--- src/rtl/hydra_host_ctrl.sv ---
// hydra_host_ctrl: host end of the LArPix Hydra UART link.
// Serializes config commands to a chip and matches its read replies.
module hydra_host_ctrl #(
    parameter int WIDTH        = 64,
    parameter int CLKS_PER_BIT = 4,
    parameter int TIMEOUT      = 4096
) (
    input  logic             clk,
    input  logic             reset_n,
    input  logic             cmd_valid,
    output logic             cmd_ready,
    input  logic             cmd_write,
    input  logic [7:0]       cmd_chip_id,
    input  logic [7:0]       cmd_addr,
    input  logic [7:0]       cmd_wdata,
    output logic             rsp_valid,
    output logic [1:0]       rsp_status,
    output logic [7:0]       rsp_rdata,
    output logic [1:0]       rsp_fifo_flags,
    output logic             pkt_valid,
    output logic [WIDTH-1:0] pkt_data,
    output logic             tx_out,
    input  logic             rx_in
);

    localparam int CW = $clog2(CLKS_PER_BIT);
    localparam int BW = $clog2(WIDTH + 2);
    localparam int RW = $clog2(WIDTH);
    localparam logic [CW-1:0] CLK_LAST  = CW'(CLKS_PER_BIT - 1);
    localparam logic [CW-1:0] CLK_MID   = CW'(CLKS_PER_BIT / 2);
    localparam logic [BW-1:0] BIT_STOP  = BW'(WIDTH + 1);
    localparam logic [RW-1:0] RBIT_LAST = RW'(WIDTH - 1);
    localparam logic [15:0]   TO_LAST   = 16'(TIMEOUT - 1);
    localparam logic [1:0]    ST_OK     = 2'b00;
    localparam logic [1:0]    ST_TMO    = 2'b01;
    localparam logic [1:0]    ST_PAR    = 2'b10;

    typedef enum logic [1:0] {
        S_IDLE,
        S_TX,
        S_WAIT,
        S_DONE
    } state_t;

    typedef enum logic [1:0] {
        R_IDLE,
        R_START,
        R_DATA,
        R_STOP
    } rx_state_t;

    state_t           r_state;
    state_t           w_state_next;
    logic             r_write;
    logic [7:0]       r_chip;
    logic [7:0]       r_addr;
    logic [WIDTH:0]   r_tx_shift;
    logic [CW-1:0]    r_tx_clk;
    logic [BW-1:0]    r_tx_bit;
    logic             r_tx_out;
    logic [15:0]      r_to_cnt;

    rx_state_t        r_rx_st;
    rx_state_t        w_rx_next;
    logic             r_rx_s1;
    logic             r_rx_s2;
    logic             r_rx_prev;
    logic [CW-1:0]    r_rx_cnt;
    logic [RW-1:0]    r_rx_bit;
    logic [WIDTH-1:0] r_rx_shift;

    logic [1:0]       r_rsp_status;
    logic [7:0]       r_rsp_rdata;
    logic [1:0]       r_rsp_flags;
    logic             r_pkt_valid;
    logic [WIDTH-1:0] r_pkt_data;

    logic             w_hs;
    logic [WIDTH-2:0] w_cmd_body;
    logic [WIDTH-1:0] w_cmd_pkt;
    logic             w_tx_last;
    logic             w_timeout;
    logic             w_rx_mid;
    logic             w_rx_end;
    logic             w_rx_fall;
    logic             w_rx_frame;
    logic             w_rx_par_ok;
    logic             w_match;

    assign w_hs = (r_state == S_IDLE) && cmd_valid;

    assign w_cmd_body = {{(WIDTH - 27){1'b0}},
                         cmd_write ? cmd_wdata : 8'h00,
                         cmd_addr,
                         cmd_chip_id,
                         cmd_write ? 2'b10 : 2'b11};
    assign w_cmd_pkt  = {~^w_cmd_body, w_cmd_body};

    assign w_tx_last = (r_state == S_TX) && (r_tx_clk == CLK_LAST)
                    && (r_tx_bit == BIT_STOP);
    assign w_timeout = (r_state == S_WAIT) && (r_to_cnt == TO_LAST);

    assign w_rx_mid    = (r_rx_cnt == CLK_MID);
    assign w_rx_end    = (r_rx_cnt == CLK_LAST);
    assign w_rx_fall   = (r_rx_st == R_IDLE) && r_rx_prev && !r_rx_s2;
    assign w_rx_frame  = (r_rx_st == R_STOP) && w_rx_mid && r_rx_s2;
    assign w_rx_par_ok = r_rx_shift[WIDTH-1] == ~^r_rx_shift[WIDTH-2:0];

    // Timeout wins over a reply completing on the same cycle
    assign w_match = (r_state == S_WAIT) && !w_timeout && w_rx_frame
                  && (r_rx_shift[1:0] == 2'b11)
                  && (r_rx_shift[9:2] == r_chip)
                  && (r_rx_shift[17:10] == r_addr);

    always_comb begin
        w_state_next = r_state;
        unique case (r_state)
            S_IDLE: if (cmd_valid) w_state_next = S_TX;
            S_TX: begin
                if (w_tx_last)
                    w_state_next = r_write ? S_DONE : S_WAIT;
            end
            S_WAIT: if (w_timeout || w_match) w_state_next = S_DONE;
            S_DONE: w_state_next = S_IDLE;
            default: w_state_next = S_IDLE;
        endcase
    end

    always_ff @(posedge clk or negedge reset_n) begin
        if (!reset_n) begin
            r_state    <= S_IDLE;
            r_write    <= 1'b0;
            r_chip     <= '0;
            r_addr     <= '0;
            r_tx_shift <= '0;
            r_tx_clk   <= '0;
            r_tx_bit   <= '0;
            r_tx_out   <= 1'b1;
            r_to_cnt   <= '0;
        end else begin
            r_state <= w_state_next;
            if (w_hs) begin
                r_write    <= cmd_write;
                r_chip     <= cmd_chip_id;
                r_addr     <= cmd_addr;
                r_tx_out   <= 1'b0;
                r_tx_shift <= {1'b1, w_cmd_pkt};
                r_tx_clk   <= '0;
                r_tx_bit   <= '0;
            end else if (r_state == S_TX) begin
                if (r_tx_clk == CLK_LAST) begin
                    r_tx_clk <= '0;
                    if (r_tx_bit != BIT_STOP) begin
                        r_tx_bit   <= r_tx_bit + 1'b1;
                        r_tx_out   <= r_tx_shift[0];
                        r_tx_shift <= {1'b1, r_tx_shift[WIDTH:1]};
                    end
                end else begin
                    r_tx_clk <= r_tx_clk + 1'b1;
                end
            end
            if (r_state != S_WAIT)
                r_to_cnt <= '0;
            else if (r_to_cnt != 16'hFFFF)
                r_to_cnt <= r_to_cnt + 16'd1;
        end
    end

    always_comb begin
        w_rx_next = r_rx_st;
        unique case (r_rx_st)
            R_IDLE: if (w_rx_fall) w_rx_next = R_START;
            R_START: begin
                if (w_rx_mid && r_rx_s2)
                    w_rx_next = R_IDLE;
                else if (w_rx_end)
                    w_rx_next = R_DATA;
            end
            R_DATA: begin
                if (w_rx_end && (r_rx_bit == RBIT_LAST))
                    w_rx_next = R_STOP;
            end
            R_STOP: if (w_rx_mid) w_rx_next = R_IDLE;
            default: w_rx_next = R_IDLE;
        endcase
    end

    // The edge-detect cycle is count 0 of the start bit
    always_ff @(posedge clk or negedge reset_n) begin
        if (!reset_n) begin
            r_rx_s1    <= 1'b1;
            r_rx_s2    <= 1'b1;
            r_rx_prev  <= 1'b1;
            r_rx_st    <= R_IDLE;
            r_rx_cnt   <= '0;
            r_rx_bit   <= '0;
            r_rx_shift <= '0;
        end else begin
            r_rx_s1   <= rx_in;
            r_rx_s2   <= r_rx_s1;
            r_rx_prev <= r_rx_s2;
            r_rx_st   <= w_rx_next;
            if (r_rx_st == R_IDLE) begin
                r_rx_cnt <= w_rx_fall ? CW'(1) : '0;
                r_rx_bit <= '0;
            end else begin
                r_rx_cnt <= w_rx_end ? '0 : r_rx_cnt + 1'b1;
                if (r_rx_st == R_DATA) begin
                    if (w_rx_mid)
                        r_rx_shift <= {r_rx_s2, r_rx_shift[WIDTH-1:1]};
                    if (w_rx_end)
                        r_rx_bit <= r_rx_bit + 1'b1;
                end
            end
        end
    end

    always_ff @(posedge clk or negedge reset_n) begin
        if (!reset_n) begin
            r_rsp_status <= '0;
            r_rsp_rdata  <= '0;
            r_rsp_flags  <= '0;
            r_pkt_valid  <= 1'b0;
            r_pkt_data   <= '0;
        end else begin
            if (w_tx_last && r_write) begin
                r_rsp_status <= ST_OK;
                r_rsp_rdata  <= '0;
                r_rsp_flags  <= '0;
            end else if (w_timeout) begin
                r_rsp_status <= ST_TMO;
                r_rsp_rdata  <= '0;
                r_rsp_flags  <= '0;
            end else if (w_match) begin
                r_rsp_status <= w_rx_par_ok ? ST_OK : ST_PAR;
                r_rsp_rdata  <= r_rx_shift[25:18];
                r_rsp_flags  <= r_rx_shift[WIDTH-3:WIDTH-4];
            end
            r_pkt_valid <= w_rx_frame && !w_match;
            if (w_rx_frame && !w_match)
                r_pkt_data <= r_rx_shift;
        end
    end

    assign cmd_ready      = (r_state == S_IDLE);
    assign rsp_valid      = (r_state == S_DONE);
    assign rsp_status     = r_rsp_status;
    assign rsp_rdata      = r_rsp_rdata;
    assign rsp_fifo_flags = r_rsp_flags;
    assign pkt_valid      = r_pkt_valid;
    assign pkt_data       = r_pkt_data;
    assign tx_out         = r_tx_out;

endmodule

--- config.mk ---
export PLATFORM = ihp-sg13g2
export DESIGN_NAME = hydra_host_ctrl
export DESIGN_NICKNAME = d
export VERILOG_FILES = /design/src/rtl/hydra_host_ctrl.sv
export SDC_FILE = /design/constraint.sdc
export NUM_CORES = 1
export LEC_CHECK = 0
export BUFFER_PORTS_ARGS = -buffer_cell sg13g2_buf_4
export CORE_MARGIN = 20
export CORE_UTILIZATION = 43
export DETAILED_ROUTE_END_ITERATION = 12
export PLACE_DENSITY = 0.76
export SLEW_MARGIN = 10
export SYNTH_ARGS = -nofsm -noshare
export SYNTH_HDL_FRONTEND = slang
export SYNTH_SLANG_ARGS = --single-unit
--- constraint.sdc ---
create_clock -name clk -period 1.4 [get_ports clk]
set_clock_uncertainty 0.15 [all_clocks]
set_input_delay 0.14 -clock clk [delete_from_list [all_inputs] [get_ports clk]]
set_output_delay 0.14 -clock clk [all_outputs]
set_load 0.005 [all_outputs]
==> results.rst, run 1 <==
.. list-table::
   :header-rows: 1

   * - Metric
     - Value
   * - Status
     - finished with violations
   * - Failing checks
     - negative setup slack
   * - Relative slew margins
     - 89.9%
   * - Time the worst path needs with I/O delays and setup
     - approximately 1.7 ns
   * - CP required
     - between 1 and 1.5 ns
   * - Transition at the pin with the smallest max-transition slack
     - 0.253 ns
   * - Final setup viols
     - 82
   * - Number of max-capacitance violations reported
     - 0
   * - Syn avg cell area
     - about 21 um2
   * - CTS tree
     - done
   * - DR DRC count
     - 0
   * - Pin count of the biggest net entering global routing
     - 9
   * - Internal Dissipation
     - about 16 mW
   * - Clock transition at the registers of the reported paths
     - 0.03 ns
   * - Maximum clock frequency
     - ~610 MHz
   * - Via count of the first global-routing pass
     - 8793
   * - Final Instance Area
     - 28700 um2
   * - Cell family with most CP delay
     - XOR/XNOR gates
   * - Worst hold-check path type
     - input pin to async pin
   * - Highest net fanout along the worst path
     - 2
   * - Register-to-register path setup slack
     - -0.25 ns
   * - Die area
     - between 60000 and 70000 um2
   * - Post-detailed-routing wire length
     - 41.2 mm
   * - Leading cell type in the layout, fill and taps excluded
     - dfrbpq_1
   * - Mapped cell area
     - 21600 um2
   * - Register share of total power
     - 54.6%
   * - Chip width
     - 264 um
   * - Sinks on the clock net
     - between 200 and 300
   * - Crit path DAT
     - about 1.7 ns
   * - Via count of the routed design
     - 8538
   * - Layout-stage area growth over the synthesis result
     - 33.0%
   * - Crit. Startpoint
     - r_rx_shift[9]
   * - Max rail drop VDD
     - 8.49 mV
   * - Net Sw Power
     - 3.03 mW
   * - Share of cells above drive strength 1
     - 23.3%
   * - Reg-to-reg endpoint
     - rsp_status[1]
   * - Metal3 global-route usage
     - 11.3%
   * - Max stage delay cell, worst path
     - xnor2_1
   * - Antenna violations before repair
     - 0
   * - Sequential cell area fraction in the yosys report
     - between 50% and 60%
   * - Slew Limit Fails
     - 0
   * - Initial DRC count
     - 533
   * - Layer with the highest usage
     - Metal2
   * - Number of buffers inserted by port buffering
     - 108
   * - Metal3 routed wirelength
     - 17.0 mm
   * - Number of hold-slack violations in the final timing report
     - 0
   * - Cts bufs inserted
     - 42
   * - Flip-flop and latch count after synthesis
     - between 200 and 300
   * - Metal2 global-route usage
     - 19.2%
   * - Level count of the clock H-tree
     - 3
   * - Unrepaired setup endpoints after global routing
     - true
   * - Leftover overflow at the end of global routing
     - 0
   * - Global-route wire length before repair
     - around 60 mm
   * - Layout Utilization
     - 58.5%
   * - Number of iterations in the first detailed-routing pass
     - 4
   * - Maximum number of buffers from clock root to sink
     - 3
   * - Reg-to-Reg Start
     - r_rx_shift[9]
   * - Vias per cell
     - 5.93
   * - Diode insertion count for antenna repair
     - 0
   * - Pwr per Cell Area
     - 648 nW/um2
   * - Switching fraction of total power
     - 16.3%
   * - Share of power burned in the clock network
     - 37.0%
   * - Buffers plus inverters on the worst setup path
     - 1
   * - Antenna-violating nets left
     - 0
   * - Leading cell types in the layout, fill and taps excluded
     - 254 x dfrbpq_1, 196 x buf_1, 131 x mux2_1
   * - Combinational share of power
     - approximately 8.3%
   * - Core outline area
     - 49000 um2
   * - Clk Latency, worst-skew pair
     - 0.30 ns
   * - Total routed wire length on the Metal2 layer
     - ~23 mm
   * - Fin crit share
     - 118%
   * - Kind of end point of the critical path
     - flop
   * - Cell at the root of the clock tree
     - buf_8
   * - Number of cells produced by synthesis
     - about 1000
   * - Number of placed I/O pins
     - between 100 and 150
   * - Die outline height
     - 264 um
   * - Global router's overall resource usage
     - under 10%
   * - Final critical-path setup slack
     - -0.251 ns
   * - Post-detailed-route wirelength per cell
     - 28.6 um
   * - Final nets
     - 1464
   * - Crit-path cells
     - buf_8 -> xnor2_1 -> xnor2_1 -> xnor2_1 -> xnor2_1 -> xnor2_1 -> xnor2_1 -> nand2_1 -> a21oi_2
   * - Critical Path Max Stage Delay
     - 0.21 ns
   * - Leakage Power
     - 1560 nW
   * - Metal4 track demand over resource
     - 0%
   * - Startpoint class of the critical path
     - flop
   * - Net count after synthesis
     - 1052
   * - Worst reg2reg path depth
     - 9
   * - Routability congestion estimate
     - 0.508
   * - Cell repeated most along the worst path
     - xnor2_1
   * - Metal4 wirelength from detailed routing
     - approximately 720 um
   * - Cell Rows
     - 58
   * - Tap Count
     - 0
   * - Dpl cell area
     - around 25000 um2
   * - Initial core utilization
     - roughly 44%
   * - Number of warnings reported in the yosys synthesis log
     - 1
   * - Number of max-fanout violations in the final report
     - 0
   * - Library cells used by synthesis
     - 33
   * - Post-DP HPWL
     - 29.4 mm
   * - Critical Setup Path Class
     - flop to flop
flip-flops by register name, indices dropped and copies added, names as in the netlist, 6 cells and up:
| name | cells |
|---|---|
| r_tx_bit | 7 |
| pkt_data | 64 |
| r_addr | 8 |
| r_rx_bit | 6 |
| r_chip | 8 |
| r_tx_shift | 65 |
| rsp_rdata | 8 |
| r_rx_shift | 64 |
| r_to_cnt | 16 |
per-stage QoR:
stage               cells  power, mW  setup TNS [ns]  hold WS, ns  setup WS (ns)
floorplan            1023       11.1          -0.224       0.0336       -0.00459
global placement     1338       11.6          -11.48       0.0363         -0.186
detailed placement   1341       11.6          -16.39       0.0368         -0.220
CTS                  1436       18.5          -11.36       0.0347         -0.179
global route         1440       19.0          -14.49       0.0238         -0.375
finish               1440       18.6           -8.92       0.0302         -0.251
power by group through the flow:
stage / clock network, mW / registers [mW] / logic, mW
6_report: 6.89 / 10.2 / 1.55
5_1_grt: 7.18 / 10.2 / 1.65
4_1_cts: 6.90 / 10.2 / 1.44
3_5_place_dp: 0 / 10.2 / 1.34
3_3_place_gp: 0 / 10.2 / 1.32
2_1_floorplan: 0 / 10.2 / 0.876
worst max path at each step:
stage,slack [ns],cells past startpoint,to
finish,-0.25,9,rsp_status[1]
global route,-0.37,9,rsp_status[1]
CTS,-0.18,9,rsp_status[1]
detailed placement,-0.22,9,rsp_status[1]
global placement,-0.19,9,rsp_fifo_flags[1]
floorplan,-0.005,8,pkt_data[14]
synthesized netlist by cell type (all sizes together):
cell type,number,area [um2]
a21o,7,88.9
a21oi,84,767
a221oi,1,14.5
a22oi,2,21.7
and2,32,292
and3,2,25.4
and4,2,29.0
buf,64,809
dfrbpq,264,12900
inv,33,180
mux2,131,2380
nand2,127,922
nand2b,14,127
nand3,24,218
nand3b,2,25.4
nand4,4,43.5
nor2,34,254
nor2b,6,61.7
nor3,12,116
nor4,4,43.5
o21ai,51,463
or3,1,12.7
xnor2,90,1310
xor2,32,464
per-layer routing:
| layer | vias up | share of wire (%) |
|---|---|---|
| Metal1 | 4462 | - |
| Metal5 | - | 0 |
| Metal3 | 116 | 41 |
| Metal2 | 3960 | 57 |
| Metal4 | 0 | 1.8 |
worst reg2reg max path: stages, from the launching register on:
cell	delay, ns
dfrbpq_2	0.20
buf_8	0.08
xnor2_1	0.09
xnor2_1	0.21
xnor2_1	0.15
xnor2_1	0.13
xnor2_1	0.17
xnor2_1	0.16
nand2_1	0.10
a21oi_2	0.08
timing repair:
action                                  4_1_cts  5_1_grt
resized for setup                            40      115
hold buffers                                 27        0
cloned                                        0        0
hold endpoints to repair                     47        0
endpoints found under the setup margin      125      152
setup buffers                                19       18
pin swaps                                    27       43
area by class of cell:
| type | instances | area [um2] |
|---|---|---|
| timing repair buffer | 432 | 5590 |
| sequential | 264 | 13000 |
| clock buffer | 49 | 2030 |
| multi-input combinational | 662 | 7960 |
| fill | 2283 | 20300 |
| inverter | 33 | 180 |
logic make-up after synthesis:
family	after synthesis	share of synthesized area (%)
AO/OA/AOI/OAI	145	6.28
flip-flops	264	59.9
multiplexers	131	11.0
XOR/XNOR	122	8.20
buffers and inverters	97	4.58
AND/OR/NAND/NOR	264	10.0
No activity file was read; power rests on OpenSTA's default activity.
==> run 2, diff against run 1 <==
Settings changed: CORE_UTILIZATION 43 to 45, MAX_ROUTING_LAYER set to Metal4, PLACE_DENSITY 0.76 to 0.79.
==> run 2 against run 1 <==
  * Sequential share of layout area grew 0.11 points
  * Design area shrank 0.30%
  * Combinational power is essentially flat
  * Critical endpoint unchanged
  * Clock power shrank 0.6%
  * Die area shrank 3.8%
  * The run still ends with negative setup slack unresolved
  * Fmax grew 0.62%
  * Clock-buffer cell count is the same
  * First-iteration DRC count shrank 34%
  * Critical path type unchanged
  * Routed wire length grew 0.69%
  * Cell count shrank 0.90%
  * Via count shrank 1.4%
==> results.rst, run 2 (synthesis results as in run 1) <==
.. list-table::
   :header-rows: 1

   * - Metric
     - Value
   * - Dpl cell area
     - around 25000 um2
   * - Final total negative setup slack
     - -5.35 ns
   * - Register-to-register path setup slack
     - -0.24 ns
   * - Global router's overall resource usage
     - 10.7%
   * - Core outline area
     - 47200 um2
   * - Final Instance Area
     - around 29000 um2
   * - Via count of the routed design
     - 8421
   * - Time the worst path needs with I/O delays and setup
     - approximately 1.6 ns
   * - Worst reg2reg path depth
     - 9
   * - Critical Setup Path Class
     - flop to flop
   * - Die outline height
     - between 200 and 300 um
   * - Number of max-capacitance violations reported
     - 0
   * - Initial core utilization
     - 45.8%
   * - Pwr per Cell Area
     - 649 nW/um2
   * - Final setup viols
     - 89
   * - Cts bufs inserted
     - between 40 and 50
   * - Die area
     - roughly 67000 um2
   * - Startpoint class of the critical path
     - flop
   * - Most flop-heavy register
     - r_tx_shift
   * - Cell Rows
     - 57
   * - Transition at the pin with the smallest max-transition slack
     - 0.230 ns
   * - Via count of the first global-routing pass
     - 8878
   * - Final critical-path setup slack
     - -0.241 ns
   * - Clock transition at the registers of the reported paths
     - 0.03 ns
   * - Number of hold-slack violations in the final timing report
     - 0
   * - Sinks on the clock net
     - around 260
   * - Metal2 global-route usage
     - between 10% and 20%
   * - Kind of end point of the critical path
     - flop
   * - Cells after DPL
     - between 1000 and 1500
   * - Number of placed I/O pins
     - between 100 and 150
   * - Fill cell count
     - 2090
   * - Number of buffers inserted by port buffering
     - 108
   * - Reg-to-Reg Start
     - r_rx_shift[9]
   * - Pin count of the biggest net entering global routing
     - 9
   * - Worst hold-check path type
     - flop to flop
   * - Post-detailed-routing wire length
     - 41.5 mm
   * - Chip width
     - ~260 um
   * - Routability congestion estimate
     - 0.626
   * - Hold WS
     - 0.0363 ns
   * - Layout Utilization
     - 60.7%
   * - Maximum clock frequency
     - 609 MHz
   * - Leading cell type in the layout, fill and taps excluded
     - dfrbpq_1
   * - Number of standard cells in the final layout excluding fillers
     - 1427
   * - Post-DP HPWL
     - 29.3 mm
   * - Worst Hold Path EP
     - r_rx_s2
   * - Cell at the root of the clock tree
     - buf_8
   * - CP required
     - about 1.4 ns
   * - DR DRC count
     - 0
   * - Number of iterations in the first detailed-routing pass
     - 4
   * - Total routed wire length on the Metal2 layer
     - 23.5 mm
   * - Leakage Power
     - 1460 nW
   * - Layout-stage area growth over the synthesis result
     - 32.5%
   * - Relative slew margins
     - 90.8%
   * - Layer with the highest usage
     - Metal2
   * - Post-detailed-route wirelength per cell
     - 29.1 um
   * - Hold Crit Start
     - r_rx_s1
   * - Global-route wire length before repair
     - 61.5 mm
   * - Vias per cell
     - 5.90
   * - Number of cells traversed by the worst hold path
     - 0
   * - Tap Count
     - 0
   * - Highest net fanout along the worst path
     - 2
   * - CTS tree
     - done
   * - Metal3 routed wirelength
     - approximately 17 mm
   * - Diode insertion count for antenna repair
     - 0
   * - Number of max-fanout violations in the final report
     - 0
   * - Slew Limit Fails
     - 0
   * - Maximum number of buffers from clock root to sink
     - 3
   * - Fin crit share
     - 117%
   * - Unrepaired setup endpoints after global routing
     - true
   * - Failing checks
     - negative setup slack
   * - Clk Latency, worst-skew pair
     - 0.30 ns
   * - Metal4 track demand over resource
     - less than 1%
   * - Level count of the clock H-tree
     - 3
   * - Share of cells above drive strength 1
     - approximately a quarter
   * - Max rail drop VDD
     - 14.4 mV
   * - Leftover overflow at the end of global routing
     - 0
   * - Worst setup timing slack at the placement stage
     - -0.294 ns
   * - Flip-flop count of the largest register after layout
     - 65
   * - Overall power of the completed layout
     - 18.6 mW
   * - Metal3 global-route usage
     - 11.9%
   * - Final nets
     - 1451
   * - Status
     - finished with violations
   * - Antenna-violating nets left
     - 0
   * - Reg-to-reg endpoint
     - rsp_status[1]
   * - Crit path DAT
     - 1.67 ns
   * - Initial DRC count
     - 350
   * - Antenna violations before repair
     - 0
   * - Leading cell types in the layout, fill and taps excluded
     - 259 x dfrbpq_1, 177 x buf_1, 131 x mux2_1
   * - Metal4 wirelength from detailed routing
     - just under 800 um
-- run 2: layout make-up --
cell class / count / area [um2] / share of cell area, %
Timing Repair Buffer: 419 / 5470 / 19.1
Clock buffer: 49 / 2030 / 7.08
Sequential cell: 264 / 12900 / 45.2
Multi-Input combinational cell: 662 / 8000 / 27.9
Inverter: 33 / 181 / 0.634
-- run 2: timing repair --
item / 4_1_cts / 5_1_grt
setup buffers: 8 / 23
resized for setup: 37 / 107
endpoints found under the setup margin: 117 / 182
pin swaps: 21 / 31
hold endpoints to repair: 47 / 0
cloned: 0 / 0
hold buffers: 28 / 0
-- run 2: where the power goes --
part	total (mW)	switching, mW	internal, mW
registers	10.2	0.0676	10.1
clock network	6.85	2.25	4.60
logic	1.55	0.688	0.866
total	18.6	3.00	15.6
-- run 2: worst max-delay path by stage --
stage             startpoint        endpoint  slack [ns]  depth (start not counted)
5_1_grt        r_rx_shift[9]   rsp_status[1]       -0.32                          9
4_1_cts        r_rx_shift[9]   rsp_status[1]       -0.19                          9
3_5_place_dp      r_state[0]  r_tx_shift[17]       -0.29                          9
6_report       r_rx_shift[9]   rsp_status[1]       -0.24                          9
3_3_place_gp   r_rx_shift[9]   rsp_status[1]       -0.21                          9
2_1_floorplan    r_to_cnt[6]    pkt_data[14]      -0.005                          8
-- run 2: critical path, cell delays in order, from the launching register on --
cell and delay [ns]:
dfrbpq_2 0.19, buf_8 0.07, xnor2_1 0.09, xnor2_1 0.18
xnor2_1 0.17, xnor2_1 0.18, xnor2_1 0.21, xnor2_1 0.14
nand2_1 0.07, a21oi_1 0.06
-- run 2: routing by layer --
layer / up-vias / share of wire, %
Metal1: 4444 / -
Metal2: 3859 / 57
Metal3: 118 / 41
Metal4: 0 / 1.9
Metal5: - / 0
==> run 3, diff against run 2 <==
Settings changed: GPL_TIMING_DRIVEN set to 0.
==> run 3 against run 2 <==
  * The flow still finishes with violations (negative setup slack)
  * Clock-buffer cell count did not move
  * Global-route usage increased by 1.2 points
  * Critical path depth is 3 higher
  * Die area is the same
  * Via count is 4.8% higher
  * Core utilization grew 2.0 points
  * Sequential power barely moved
  * Setup slack worse by 0.054 ns
  * Cell count decreased by 2.5%
  * Critical path type unchanged
==> results.rst, run 3 (synthesis results as in run 1) <==
.. list-table::
   :header-rows: 1

   * - Metric
     - Value
   * - Layout-stage area growth over the synthesis result
     - 36.8%
   * - Initial core utilization
     - 45.8%
   * - Fill cell count
     - ~2000
   * - Cells after DPL
     - ~1200
   * - Unrepaired setup endpoints after global routing
     - true
   * - Relative slew margins
     - 89.5%
   * - Final Instance Area
     - approximately 30000 um2
   * - Failing checks
     - negative setup slack
   * - Pwr per Cell Area
     - 633 nW/um2
   * - Via count of the routed design
     - 8822
   * - Internal Dissipation
     - between 15 and 20 mW
   * - Max rail drop VDD
     - 13.8 mV
   * - Tap Count
     - 0
   * - Most flop-heavy register
     - r_tx_shift
   * - Sequential cell area
     - 13000 um2
   * - Slew Limit Fails
     - 0
   * - Maximum number of buffers from clock root to sink
     - 3
   * - CTS tree
     - done
   * - Maximum clock frequency
     - 590 MHz
   * - Net Sw Power
     - between 3 and 4 mW
   * - Flip-flop count of the largest register after layout
     - 65
   * - Leading cell type in the layout, fill and taps excluded
     - dfrbpq_1
   * - Post-DP HPWL
     - 29.9 mm
   * - Register-to-register path setup slack
     - -0.30 ns
   * - Final setup viols
     - 136
   * - Routability congestion estimate
     - between 0.6 and 0.7
   * - Buffers plus inverters on the worst setup path
     - 6
   * - Sinks on the clock net
     - 264
   * - Max stage delay cell, worst path
     - dfrbpq_2
   * - Initial DRC count
     - between 500 and 600
   * - Post-detailed-route wirelength per cell
     - 34.0 um
   * - Clock transition at the registers of the reported paths
     - 0.03 ns
   * - Leading cell types in the layout, fill and taps excluded
     - 234 x dfrbpq_1, 131 x mux2_1, 129 x buf_1
   * - Antenna violations before repair
     - 0
   * - Highest net fanout along the worst path
     - 7
   * - Die area
     - 67100 um2
   * - Layout Utilization
     - 62.7%
   * - Combinational share of power
     - 8.5%
   * - Number of standard cells in the final layout excluding fillers
     - ~1400
   * - Number of placed I/O pins
     - approximately 110
   * - Time the worst path needs with I/O delays and setup
     - ~1.7 ns
   * - Global-route wire length before repair
     - 67.3 mm
   * - Die outline height
     - 259 um
   * - Number of max-capacitance violations reported
     - 0
   * - Final critical-path setup slack
     - -0.296 ns
   * - Number of iterations in the first detailed-routing pass
     - 5
   * - Final nets
     - approximately 1400
   * - Dpl cell area
     - ~24000 um2
   * - Overall power of the completed layout
     - about 19 mW
   * - CP required
     - 1.43 ns
   * - Startpoint class of the critical path
     - flop
   * - Core outline area
     - ~47000 um2
   * - Critical Setup Path Class
     - flop to flop
   * - Number of hold-slack violations in the final timing report
     - 0
   * - Cell Rows
     - 57
   * - Diode insertion count for antenna repair
     - 0
   * - DR DRC count
     - 0
   * - Crit-path cells
     - nand3_1 -> buf_1 -> nor2_2 -> and2_2 -> nand3_1 -> buf_4 -> a21oi_2 -> buf_8 -> buf_16 -> buf_2 -> buf_16 -> mux2_1
   * - Pin count of the biggest net entering global routing
     - 9
   * - Cell at the root of the clock tree
     - buf_8
   * - Leakage Power
     - 1440 nW
   * - Cell family with most CP delay
     - buffers and inverters
   * - Level count of the clock H-tree
     - 3
   * - Chip width
     - 259 um
   * - Global router's overall resource usage
     - 11.9%
   * - Fin crit share
     - 121%
   * - Number of buffers inserted by port buffering
     - 108
   * - Post-detailed-routing wire length
     - roughly 47 mm
   * - Vias per cell
     - 6.34
   * - Register share of total power
     - between 50% and 60%
   * - Crit path DAT
     - between 1.5 and 2 ns
   * - Area of combinational cells with multiple inputs
     - 8330 um2
   * - Worst setup timing slack at the placement stage
     - -1.05 ns
   * - Critical Path Max Stage Delay
     - about 0.2 ns
   * - Number of max-fanout violations in the final report
     - 0
   * - Leftover overflow at the end of global routing
     - 0
   * - Cts bufs inserted
     - 42
   * - Via count of the first global-routing pass
     - 9059
   * - Worst hold-check path type
     - flop to flop
   * - Transition at the pin with the smallest max-transition slack
     - ~0.26 ns
   * - Status
     - finished with violations
   * - Share of cells above drive strength 1
     - 33.0%
   * - Antenna-violating nets left
     - 0
   * - Switching fraction of total power
     - 16.6%
   * - Share of power burned in the clock network
     - 36.9%
   * - Kind of end point of the critical path
     - flop
   * - Clk Latency, worst-skew pair
     - 0.31 ns
==> run 3: cell count changes in the layout (fill, tap and decap cells not counted), moves of 4 or more <==
| cell | change |
|---|---|
| a21oi_1 | -33 |
| a21oi_2 | +33 |
| buf_1 | -48 |
| buf_16 | +20 |
| buf_2 | -13 |
| buf_8 | +4 |
| dfrbpq_1 | -25 |
| dfrbpq_2 | +25 |
| nand2_1 | -41 |
| nand2_2 | +41 |
==> run 3: metal layers <==
metal / track usage [%] / up-vias / wire (um)
Metal5: - / - / 0
Metal2: 22.6 / 4228 / 27100
Metal3: 12.8 / 233 / 18900
Metal4: 0.0845 / 0 / 1380
Metal1: - / 4361 / -
==> run 3: final timing paths <==
kind / start / to / depth (start not counted)
worst max-delay path: r_to_cnt[1] / pkt_data[2] / 12
worst min register to register: r_rx_s1 / r_rx_s2 / 0
min in group asynchronous: reset_n / r_rx_shift[9] / 2
worst min-delay path: r_rx_s1 / r_rx_s2 / 0
max in group asynchronous: reset_n / r_rx_shift[14] / 5
worst max register to register: r_to_cnt[1] / pkt_data[2] / 12
==> run 3: power by group through the flow <==
| stage | registers [mW] | logic (mW) | clock network (mW) |
|---|---|---|---|
| finish | 10.2 | 1.59 | 6.91 |
| global route | 10.2 | 1.69 | 7.19 |
| CTS | 10.2 | 1.52 | 6.90 |
| detailed placement | 10.3 | 1.32 | 0 |
| global placement | 10.3 | 1.19 | 0 |
| floorplan | 10.2 | 0.876 | 0 |
==> run 3: per-stage QoR <==
stage,setup TNS (ns),hold WS [ns]
2_1_floorplan,-0.224,0.0336
3_3_place_gp,-217.12,0.0368
3_5_place_dp,-100.0,0.0342
4_1_cts,-14.66,0.0420
5_1_grt,-31.58,0.0508
6_report,-19.81,0.0418
==> run 3: layout make-up <==
| class | instances | area share [%] |
|---|---|---|
| clock buffer | 49 | 6.86 |
| inverter | 33 | 0.626 |
| timing repair buffer | 333 | 16.9 |
| buffer | 50 | 3.51 |
| sequential | 264 | 44.0 |
| multi-input combinational | 662 | 28.2 |
==> run 3: what timing repair did <==
item | in CTS | in global routing
endpoints found under the hold margin | 47 | 0
gates resized for setup | 228 | 181
setup buffers | 80 | 48
hold buffers | 27 | 0
setup endpoints to repair | 229 | 225
pin swaps | 50 | 77
